File: config.mk
export PLATFORM = ihp-sg13g2
export DESIGN_NAME = router_in_fifo_p
export DESIGN_NICKNAME = d
export VERILOG_FILES = /design/src/rtl/router_in_fifo_p.sv
export SDC_FILE = /design/constraint.sdc
export NUM_CORES = 1
export LEC_CHECK = 0
export BUFFER_PORTS_ARGS = -buffer_cell sg13g2_buf_2
export CAP_MARGIN = 20
export CORE_MARGIN = 20
export CORE_UTILIZATION = 38
export CTS_CLUSTER_SIZE = 6
export DETAILED_ROUTE_END_ITERATION = 12
export PLACE_DENSITY = 0.55
export SETUP_SLACK_MARGIN = 0.05
export SYNTH_ARGS = -nofsm -noshare
export SYNTH_HDL_FRONTEND = slang
export SYNTH_SLANG_ARGS = --single-unit
File: constraint.sdc
create_clock -name clk -period 2.4 [get_ports clk]
set_clock_uncertainty 0.2 [all_clocks]
set_input_delay 0.24 -clock clk [delete_from_list [all_inputs] [get_ports clk]]
set_output_delay 0.24 -clock clk [all_outputs]
set_load 0.005 [all_outputs]
File: src/rtl/router_in_fifo_p.sv
// Router input-port buffer: single-clock FIFO with occupancy/status decode,
// sticky overflow/underflow flags and synchronous flush.
module router_in_fifo_p #(
    parameter int WIDTH        = 8,
    parameter int DEPTH        = 8,
    parameter int AFULL_THRESH = 6
) (
    input  logic                     clk,
    input  logic                     rst,
    input  logic                     flush,
    input  logic                     wr_en,
    input  logic [WIDTH-1:0]         data_in,
    input  logic                     rd_en,
    output logic [WIDTH-1:0]         data_out,
    output logic                     rd_valid,
    output logic                     full,
    output logic                     empty,
    output logic                     almost_full,
    output logic [$clog2(DEPTH):0]   count,
    output logic                     overflow,
    output logic                     underflow,
    input  logic                     clr_err
);

    localparam int ADDR_W = $clog2(DEPTH);
    localparam logic [ADDR_W:0]   CNT_FULL  = (ADDR_W+1)'(DEPTH);
    localparam logic [ADDR_W:0]   CNT_AFULL = (ADDR_W+1)'(AFULL_THRESH);
    localparam logic [ADDR_W:0]   CNT_ONE   = (ADDR_W+1)'(1);
    localparam logic [ADDR_W-1:0] PTR_ONE   = ADDR_W'(1);

    logic [WIDTH-1:0]  mem [DEPTH];
    logic [ADDR_W-1:0] wr_ptr;
    logic [ADDR_W-1:0] rd_ptr;
    logic              rd_acc;
    logic              wr_acc;
    logic              wr_err;
    logic              rd_err;

    assign full        = (count == CNT_FULL);
    assign empty       = (count == '0);
    assign almost_full = (count >= CNT_AFULL);

    // A write into a full FIFO is allowed only when a read frees the head slot
    // in the same cycle; a read on an empty FIFO never bypasses a concurrent write.
    assign rd_acc = rd_en & ~empty & ~flush;
    assign wr_acc = wr_en & ~flush & (~full | rd_acc);
    assign wr_err = wr_en & ~flush & ~wr_acc;
    assign rd_err = rd_en & ~flush & ~rd_acc;

    always_ff @(posedge clk) begin
        if (wr_acc) begin
            mem[wr_ptr] <= data_in;
        end
    end

    always_ff @(posedge clk or negedge rst) begin
        if (!rst) begin
            wr_ptr   <= '0;
            rd_ptr   <= '0;
            count    <= '0;
            data_out <= '0;
            rd_valid <= 1'b0;
        end else if (flush) begin
            wr_ptr   <= '0;
            rd_ptr   <= '0;
            count    <= '0;
            rd_valid <= 1'b0;
        end else begin
            rd_valid <= rd_acc;
            if (wr_acc) begin
                wr_ptr <= wr_ptr + PTR_ONE;
            end
            if (rd_acc) begin
                data_out <= mem[rd_ptr];
                rd_ptr   <= rd_ptr + PTR_ONE;
            end
            case ({wr_acc, rd_acc})
                2'b10:   count <= count + CNT_ONE;
                2'b01:   count <= count - CNT_ONE;
                default: count <= count;
            endcase
        end
    end

    // A fresh error event outranks clr_err so no rejection is ever lost.
    always_ff @(posedge clk or negedge rst) begin
        if (!rst) begin
            overflow  <= 1'b0;
            underflow <= 1'b0;
        end else begin
            if (wr_err) begin
                overflow <= 1'b1;
            end else if (clr_err) begin
                overflow <= 1'b0;
            end
            if (rd_err) begin
                underflow <= 1'b1;
            end else if (clr_err) begin
                underflow <= 1'b0;
            end
        end
    end

endmodule

==> impl_metrics.yaml, run 1 <==
global_route:
  grt_pass1_wl_um: 19320
  grt_usage_pct: 5.352
  antenna_found_initial: 0
  grt_pass1_vias: 2725
  grt_max_degree: 17
  grt_overflow: 0
setup_path:
  crit_chain: "dlygate4sd3_1 > buf_2 > nand2b_1 > nor3_1 > nand3b_1 > mux2_2"
  crit_family: "simple AND/OR/NAND/NOR gates"
  end_kind: "flop"
  critPathSlowestCell: "nand3b_1"
  start_kind: "input pin"
  crit_required_ns: 2.37
  path_max_fanout: 8
  timing_worst_setup_path_type: "in2reg"
  crit_arrival_ns: 1.88
  cpPeakStageDelay_ns: 0.65
  critPathBufInv: 2
drt:
  metal4_length_um: 34
  viasPerCell: 5.611
  post-route-drc-count: 0
  first_iter_violations: 105
  ant_nets: 0
  wl_per_cell_um: 28.51
  via_count: 2441
  drt-metal2-wl_um: 6547
  wl_metal3_um: 5821
  drt-total-wl_um: 12400
  firstDrtPassIters: 4
cells_and_area:
  stdcell_area_sq_um: 9096
  nets: 440
  layout.cells.non_filler: 435
  area_growth_pct: 20.77
  antenna_cells: 0
  drive_gt1_share_pct: 14.71
  n_fill_cell: 1075
  final_util_pct: 47.69
power:
  p_switching_mw: 0.6797
  clockPowerShare_pct: 34.7
  powerDensity_nw_per_um2: 463.2
  ir_worst_vdd_mv: 5.113
  pwr-share-comb_pct: 10.0
  power.leakage_nw: 685.8
  p_int_mw: 3.532
  power_frac_seq_pct: 55.3
  p_total_mw: 4.213
  swShare_pct: 16.13
die:
  start_util_pct: 39.49
  io_pins: 32
  tapCellCount: 0
  die_x_um: 180.8
  die_area_sq_um: 32680
  fp-row-count: 36
  die_h_um: 180.8
  core-area_sq_um: 19070
clocking:
  cts_sinks: 85
  htree_levels: 4
  clk_pin_slew_worst_paths_ns: 0.03
  cts_tree: "done"
  post_cts_resized: 0
  clockRootBuffer: "buf_8"
  max-clock-path-buffers: 2
  post-cts-setup-buffers: 0
  insertion_delay_ns: 0.29
  cts_made_buffers: 17
placed_design:
  gp_congestion: 0.4827
  dpl_worst_slack_ns: 0.5211
  place_inst: 396
  dp_hpwl_um: 8708
  place_area_sq_um: 8107
  portBuffers: 31
logic_synthesis:
  synth_cell_type_count: 31
  synth_xor_area_share_pct: 0.5782
  yosysMostFrequentCell: "mux2_1"
  ys_seq_elements: 85
  synthFlopType: "dfrbpq_1"
  synth_area_leaders: "dfrbpq_1 55%, mux2_1 24%, mux4_1 4.0%"
  seq_area_frac_synth_pct: 55.29
  synthesis.area_sq_um: 7532
  ys_top_cells_by_count: "100 x mux2_1, 85 x dfrbpq_1, 11 x nor2_1, 9 x buf_2"
  synth_top_area_cell: "dfrbpq_1"
  synth_compound_area_share_pct: 1.758
  ys_warn_count: 1
  synthCells: 302
  synthSimpleGateAreaFrac_pct: 7.227
  synth_top_cell_area_share_pct: 55.29
  synth_comb_area_leader: "multiplexers"
  avgSynthCellArea_sq_um: 24.94
  synth.area.mux_share_pct: 30.26
sta:
  drv_fanout: 1
  tightest_slew_ns: 0.7531
  setup_viol_count_final: 0
  relSlewSlack_pct: 69.96
  fmax_mhz: 523.8
  fin_crit_sh_pct: 79.54
  finalSetupTns_ns: 0
  finalWorstSetupSlack_ns: 0.4910
  fin_hold_ws_ns: 0.008126
  hold_viol: 0
  fin_crit_ns: 1.909
  slew_viol_final: 0
  rsz0062_at_grt: "false"
run:
  maxCapViolCount: 0
outcome:
  failed_checks: "fanout limit"
  status: "finished with violations"
min_path:
  hold_path_class: "in2reg"
==> final cells by class <==
class	instances	area (sq um)	share of cell area [%]
timing repair buffer	64	626.0	6.882
inverter	6	32.66	0.3591
multi-input combinational	188	2999	32.97
tie	64	464.5	5.107
clock buffer	17	749.3	8.239
clock inverter	11	59.88	0.6583
sequential	85	4164	45.78
==> sequential cells by signal, indices dropped and copies added (netlist names) <==
signal and flops:
wr_ptr 3, count 4, underflow 1, mem 64, rd_valid 1, rd_ptr 3
data_out 8, overflow 1
==> power by group through the flow <==
stage          Sequential [mW]  Clock [mW]  Combinational (mW)
2_1_floorplan             2.32           0               0.312
3_3_place_gp              2.35           0               0.415
3_5_place_dp              2.35           0               0.418
4_1_cts                   2.33        1.49               0.431
5_1_grt                   2.35        1.54               0.468
6_report                  2.33        1.46               0.421
==> cells in the final DEF, fill, tap and decap left out <==
cell type and instances:
a21o_1 2, buf_2 34, nand3b_1 6, or3_1 1
a221oi_1 1, nand2_1 4, dfrbpq_1 85, buf_8 1
nand4_1 2, and4_2 1, nor4_2 1, nand2_2 2
a22oi_1 1, and3_1 1, nor3_2 1, tiehi 64
nand2b_1 6, xnor2_1 3, nor2b_1 7, mux4_1 8
and2_1 1, mux2_2 8, buf_16 16, nor3_1 8
a21oi_1 4, nand3_1 4, buf_1 19, inv_1 17
mux2_1 100, o21ai_1 5, dlygate4sd3_1 11, nor2_1 11
==> logic make-up (layout without fill, tap and decap cells) <==
logic type,Yosys count,count (layout)
xor+xnor,3,3
flops,85,85
simple gates,56,56
mux,116,116
other cells,1,64
buf+inv,28,98
compound gates,13,13
==> path summary, 6_finish.rpt <==
check                                            from                 endpoint  slack [ns]  depth (start not counted)
worst max-delay path                            flush      mem[4][3]$_DFFE_PP_        0.49                          6
worst min-delay path                       data_in[2]      mem[6][2]$_DFFE_PP_       0.008                          2
worst max register to register  wr_ptr[2]$_DFFE_PN0P_      mem[4][3]$_DFFE_PP_        0.67                          4
worst min register to register  underflow$_DFFE_PN0P_    underflow$_DFFE_PN0P_        0.09                          2
max in group asynchronous                         rst  data_out[5]$_DFFE_PN0P_        1.27                          3
min in group asynchronous                         rst  data_out[4]$_DFFE_PN0P_        0.36                          2
==> routing by layer <==
metal	global-route usage [%]	part of all wire (%)	vias up
Metal5	0	0	-
Metal4	0	0.27	0
Metal3	9.072	47	6
Metal2	12.73	53	1087
Metal1	-	-	1348
==> what timing repair did <==
action | in CTS | in global routing
endpoints found under the hold margin | 31 | 0
endpoints found under the setup margin | 0 | 0
hold buffers | 11 | 0
Power figures use the tool's default switching activity.
==> run 2, diff against run 1 <==
==> constraint.sdc (replaced) <==
create_clock -name clk -period 1.9 [get_ports clk]
set_clock_uncertainty 0.2 [all_clocks]
set_input_delay 0.19 -clock clk [delete_from_list [all_inputs] [get_ports clk]]
set_output_delay 0.19 -clock clk [all_outputs]
set_load 0.005 [all_outputs]
==> run 2 against run 1 <==
Against the previous run: the flow still finishes with violations (fanout limit); register-to-register slack got worse by 0.30 ns; global-route usage about the same; combinational power increased by 29%; via count increased by 3.4%; final area increased by 1.6%; worst hold slack improved by 0.11 ns; worst setup slack got worse by 0.13 ns; non-clock buffer count increased by 13; count of clock-buffer cells in the layout unchanged; first-iteration DRC count decreased by 8.6%; sequential power increased by 26%; critical path type is now reg2reg; critical endpoint is now mem[0][2]$_DFFE_PP_; highest routed layer unchanged.
==> impl_metrics.yaml, run 2 (synthesis gave the netlist of run 1 again) <==
power:
  ir_worst_vdd_mv: 6.114
  p_total_mw: 5.338
  powerDensity_nw_per_um2: 577.6
  power.leakage_nw: 677.0
cells_and_area:
  reg_top3: "mem (64), data_out (8), count (4)"
  antenna_cells: 0
  max_flop_register: "mem"
  drive_gt1_share_pct: 14.96
  area_growth_pct: 22.72
  stdcell_area_sq_um: 9243
  final_common_cell: "mux2_1"
  layout.cells.non_filler: 448
  final_cell_mix: "100 x mux2_1, 85 x dfrbpq_1, 64 x tiehi"
  nets: 453
  final_util_pct: 48.46
  largest_reg_flops: 64
drt:
  post-route-drc-count: 0
  drt-total-wl_um: 12400
  first_iter_violations: 96
  via_count: 2523
  viasPerCell: 5.632
  wl_per_cell_um: 27.68
  firstDrtPassIters: 4
  ant_nets: 0
die:
  die_h_um: 180.8
  io_pins: 32
  core-area_sq_um: 19070
  tapCellCount: 0
  die_x_um: 180.8
  die_area_sq_um: 32680
  fp-row-count: 36
  start_util_pct: 39.49
sta:
  setup_viol_count_final: 0
  tightest_slew_ns: 0.3546
  hold_viol: 0
  fmax_mhz: 651.5
  rsz0062_at_grt: "false"
  slew_viol_final: 0
  drv_fanout: 1
  fin_crit_ns: 1.535
  relSlewSlack_pct: 85.86
  fin_crit_sh_pct: 80.78
  finalSetupTns_ns: 0
global_route:
  grt_max_degree: 17
  grt_usage_pct: 5.366
  antenna_found_initial: 0
  grt_overflow: 0
  grt_pass1_wl_um: 19500
  grt_pass1_vias: 2822
placed_design:
  portBuffers: 31
  gp_congestion: 0.4777
  dp_hpwl_um: 8815
  place_inst: 405
  place_area_sq_um: 8188
clocking:
  cts_tree: "done"
  cts_made_buffers: 17
  cts_sinks: 85
  htree_levels: 4
  insertion_delay_ns: 0.29
  clk_pin_slew_worst_paths_ns: 0.03
  clockRootBuffer: "buf_8"
  max-clock-path-buffers: 2
min_path:
  hold_start: "mem[2][1]$_DFFE_PP_"
  worstHoldPathCells: 1
  hold_path_class: "reg2reg"
  hold_end: "mem[2][1]$_DFFE_PP_"
setup_path:
  cpPeakStageDelay_ns: 0.26
  ff2ff_setup_slack_ns: 0.37
  end_kind: "flop"
  start_kind: "flop"
  cp_common_cell: "nand3b_1"
  path_max_fanout: 7
  critPathSlowestCell: "nand3b_1"
  rr_startpoint: "count[1]$_DFFE_PN0P_"
  crit_chain: "nor3_2 > nand3b_1 > nand3b_1 > buf_1 > mux2_1"
  crit_arrival_ns: 1.51
  timing_worst_setup_path_type: "reg2reg"
  r2r_end: "mem[0][2]$_DFFE_PP_"
  ff2ff_path_depth: 5
  crit_required_ns: 1.87
run:
  maxCapViolCount: 0
outcome:
  failed_checks: "fanout limit"
  status: "finished with violations"
==> run 2: critical path, delay by kind of cell, from the launching register on <==
kind / cells / cell delay, ns
muxes: 1 / 0.22
DFF: 1 / 0.22
buffers and inverters: 1 / 0.25
and+or+nand+nor: 3 / 0.52
==> run 2: area by class of cell <==
cell class	instances	area, sq um
Clock inverter	11	59.88
Clock buffer	17	749.3
Multi-Input combinational cell	188	2999
Tie cell	64	464.5
Inverter	6	32.66
Timing Repair Buffer	77	772.9
Fill cell	1071	9830
Sequential cell	85	4164
==> run 2: worst max path at each step <==
stage	startpoint	to	slack, ns
2_1_floorplan	count[0]$_DFFE_PN0P_	mem[4][0]$_DFFE_PP_	0.62
3_3_place_gp	count[1]$_DFFE_PN0P_	mem[0][2]$_DFFE_PP_	0.40
3_5_place_dp	count[1]$_DFFE_PN0P_	mem[0][2]$_DFFE_PP_	0.38
4_1_cts	count[1]$_DFFE_PN0P_	mem[0][2]$_DFFE_PP_	0.36
5_1_grt	count[1]$_DFFE_PN0P_	mem[6][2]$_DFFE_PP_	0.26
6_report	count[1]$_DFFE_PN0P_	mem[0][2]$_DFFE_PP_	0.37
==> run 2: through the flow <==
stage               worst slack, ns  hold WS [ns]
detailed placement           0.3766       0.08889
finish                       0.3652        0.1142
global placement             0.3989       0.07931
CTS                          0.3592        0.1106
floorplan                    0.6230       0.07092
global route                 0.2618        0.1251
==> run 2: power by group <==
part	switching, mW	internal, mW
Combinational	0.181	0.362
Sequential	0.108	2.83
Clock	0.578	1.28
Total	0.868	4.47
==> run 2: metal layers <==
metal	vias to the layer above	GRT usage, %	wire length (um)
Metal1	1376	-	-
Metal2	1132	13.13	6581
Metal3	15	8.821	5724
Metal4	0	0	94
Metal5	-	0	0
==> run 2: repair_timing <==
item | CTS | global route
hold buffers | 15 | 0
endpoints found under the setup margin | 0 | 0
hold endpoints to repair | 74 | 0
setup buffers | 0 | 0
resized for setup | 0 | 0
==> run 3, diff against run 2 <==
--- a/config.mk
+++ b/config.mk
@@ -5,13 +5,14 @@
 export SDC_FILE = /design/constraint.sdc
 export NUM_CORES = 1
 export LEC_CHECK = 0
+export ABC_AREA = 1
 export BUFFER_PORTS_ARGS = -buffer_cell sg13g2_buf_2
 export CAP_MARGIN = 20
 export CORE_MARGIN = 20
 export CORE_UTILIZATION = 38
 export CTS_CLUSTER_SIZE = 6
 export DETAILED_ROUTE_END_ITERATION = 12
-export PLACE_DENSITY = 0.55
+export PLACE_DENSITY = 0.57
 export SETUP_SLACK_MARGIN = 0.05
 export SYNTH_ARGS = -nofsm -noshare
 export SYNTH_HDL_FRONTEND = slang
==> constraint.sdc (replaced) <==
create_clock -name clk -period 1.4 [get_ports clk]
set_clock_uncertainty 0.2 [all_clocks]
set_input_delay 0.14 -clock clk [delete_from_list [all_inputs] [get_ports clk]]
set_output_delay 0.14 -clock clk [all_outputs]
set_load 0.005 [all_outputs]
==> run 3 against run 2 <==
Against the previous run: the run still ends with fanout limit unresolved; critical path depth increased by 5; non-clock buffer count rose by 36; via count up 37%; combinational power rose to 2.8 times the previous value; flip-flop and latch count stayed put; final area up 3.6%; utilization rose by 3.9 points; first-iteration DRC count increased by 46%; sequential power up 46%; largest power group unchanged.
==> impl_metrics.yaml, run 3 <==
cells_and_area:
  nets: 636
  max_flop_register: "mem"
  final_cell_mix: "80 x dfrbpq_1, 66 x o21ai_1, 64 x tiehi"
  reg_top3: "mem (64), data_out (8), count (4)"
  final_common_cell: "dfrbpq_1"
  antenna_cells: 0
  drive_gt1_share_pct: 25.52
  register_area_sq_um: 4173
  area_growth_pct: 31.45
  largest_reg_flops: 64
  layout.cells.non_filler: 631
  multi_input_area_sq_um: 2821
  n_fill_cell: 1047
die:
  io_pins: 32
  die_h_um: 178.4
  tapCellCount: 0
  die_area_sq_um: 31840
  core-area_sq_um: 18290
  fp-row-count: 35
  die_x_um: 178.4
  start_util_pct: 39.81
logic_synthesis:
  synthCells: 447
  synth_top_area_cell: "dfrbpq_1"
  synth_cell_type_count: 25
  ys_warn_count: 1
  synthFlopType: "dfrbpq_1"
  ys_seq_elements: 85
  synth_area_leaders: "dfrbpq_1 57%, o21ai_1 8.2%, nand2_1 6.3%"
  synthesis.area_sq_um: 7281
  ys_top_cells_by_count: "85 x dfrbpq_1, 66 x o21ai_1, 63 x nand2_1, 49 x a21oi_1, 41 x inv_1"
  yosysMostFrequentCell: "dfrbpq_1"
  synth_top_cell_area_share_pct: 57.19
  seq_area_frac_synth_pct: 57.19
  avgSynthCellArea_sq_um: 16.29
clocking:
  clockRootBuffer: "buf_4"
  cts_sinks: 85
  max-clock-path-buffers: 2
  clk_pin_slew_worst_paths_ns: 0.04
  insertion_delay_ns: 0.34
  cts_made_buffers: 17
  htree_levels: 4
  cts_tree: "done"
min_path:
  hold_path_class: "in2reg"
  hold_start: "flush"
  worstHoldPathCells: 7
placed_design:
  gp_congestion: 0.4531
  dp_hpwl_um: 10700
  place_inst: 569
  portBuffers: 31
global_route:
  grt_max_degree: 17
  grt_pass1_wl_um: 22200
  grt_overflow: 0
  grt_pass1_vias: 3467
  grt_usage_pct: 6.268
  antenna_found_initial: 0
power:
  powerDensity_nw_per_um2: 764.9
  power.leakage_nw: 602.2
  ir_worst_vdd_mv: 9.497
  p_total_mw: 7.320
drt:
  drt-total-wl_um: 14560
  wl_per_cell_um: 23.07
  firstDrtPassIters: 4
  first_iter_violations: 140
  post-route-drc-count: 0
  via_count: 3469
  ant_nets: 0
  viasPerCell: 5.498
setup_path:
  cp-endpoint: "mem[4][1]$_DFFE_PP_"
  path_max_fanout: 8
  crit_start: "count[3]$_DFFE_PN0P_"
  crit_family: "simple AND/OR/NAND/NOR gates"
  crit_required_ns: 1.41
  r2r_end: "mem[4][1]$_DFFE_PP_"
  rr_startpoint: "count[3]$_DFFE_PN0P_"
  ff2ff_setup_slack_ns: 0.04
  cpPeakStageDelay_ns: 0.21
  crit_chain: "inv_4 > nor4_2 > nand2b_1 > nand2_2 > inv_4 > nand4_1 > buf_4 > buf_1 > nand2_2 > o21ai_1"
  start_kind: "flop"
  end_kind: "flop"
  critPathSlowestCell: "dfrbpq_2"
  crit_arrival_ns: 1.37
  critPathBufInv: 4
  worstSetupPathDepth: 10
  ff2ff_path_depth: 10
  timing_worst_setup_path_type: "reg2reg"
sta:
  fmax_mhz: 734.6
  fin_crit_sh_pct: 97.24
  relSlewSlack_pct: 89.77
  rsz0062_at_grt: "true"
  setup_viol_count_final: 0
  slew_viol_final: 0
  fin_crit_ns: 1.361
  tightest_slew_ns: 0.2565
  hold_viol: 0
  drv_fanout: 1
outcome:
  status: "finished with violations"
  failed_checks: "fanout limit"
run:
  maxCapViolCount: 0
[run 3: cell types whose count changed in the layout (fill, tap and decap cells not counted), sizes merged, moves of 8 or more]
cell    delta
buf       +35
nand2     +62
nand2b    +14
mux4       -8
mux2     -108
inv       +39
nor2      +24
o21ai     +61
a21oi     +48
nand3     +31
[run 3: report_power, final]
group	total [mW]	internal (mW)	switching, mW
combinational	1.50	0.644	0.859
sequential	4.28	4.05	0.231
clock	1.54	0.886	0.651
[run 3: cell type report]
class	count	area share (%)
Sequential cell	85	43.60
Inverter	45	2.711
Timing Repair Buffer	113	14.64
Clock inverter	11	0.6256
Multi-Input combinational cell	296	29.48
Tie cell	64	4.853
Clock buffer	17	4.095
[run 3: what timing repair did]
| item | 4_1_cts | 5_1_grt |
|---|---|---|
| setup endpoints to repair | 50 | 76 |
| hold buffers | 14 | 3 |
| setup buffers | 10 | 9 |
| gates resized for setup | 12 | 86 |
| hold endpoints to repair | 83 | 9 |
| pin swaps | 3 | 6 |
| cloned | 0 | 0 |
[run 3: per-stage QoR]
stage / worst slack [ns] / utilization, % / hold WS, ns / cell area [sq um] / TNS (ns)
2_1_floorplan: 0.1193 / - / -0.001280 / 7738 / 0
3_3_place_gp: 0.01632 / 44.68 / 0.07591 / 8172 / 0
3_5_place_dp: -0.0003357 / 44.68 / 0.08056 / 8172 / -0.0003357
4_1_cts: 0.04415 / 49.30 / -0.2454 / 9016 / 0
5_1_grt: -0.05905 / 52.33 / -0.0002880 / 9571 / -1.254
6_report: 0.03870 / 52.33 / 0.004826 / 9571 / 0
[run 3: cell families (layout without fill, tap and decap cells)]
| logic type | after synthesis | after routing | synth area share [%] |
|---|---|---|---|
| flops | 85 | 85 | 57.19 |
| buf+inv | 65 | 186 | 6.878 |
| simple gates | 173 | 173 | 20.11 |
| compound gates | 122 | 122 | 15.52 |
| xor+xnor | 1 | 1 | 0.1994 |
| other cells | 1 | 64 | 0.09968 |
[run 3: worst min-delay path by stage]
stage | end | slack (ns)
2_1_floorplan | rd_ptr[1]$_DFFE_PN0P_ | -0.001
3_3_place_gp | mem[5][0]$_DFFE_PP_ | 0.08
3_5_place_dp | mem[5][5]$_DFFE_PP_ | 0.08
4_1_cts | wr_ptr[1]$_DFFE_PN0P_ | -0.25
5_1_grt | wr_ptr[0]$_DFFE_PN0P_ | -0.0003
6_report | wr_ptr[0]$_DFFE_PN0P_ | 0.005
[run 3: tightest hold or removal path, stage by stage]
cell and delay [ns]:
buf_2 0.07, nor2_1 0.05, nand2_2 0.06, inv_4 0.04, buf_1 0.06, nand2_1 0.03
o21ai_1 0.04
[run 3: layer usage]
layer	wire length (um)	GRT usage [%]	up-vias
Metal1	-	-	1847
Metal4	213	0	0
Metal5	0	0	-
Metal2	8655	16.74	1564
Metal3	5690	9.207	58
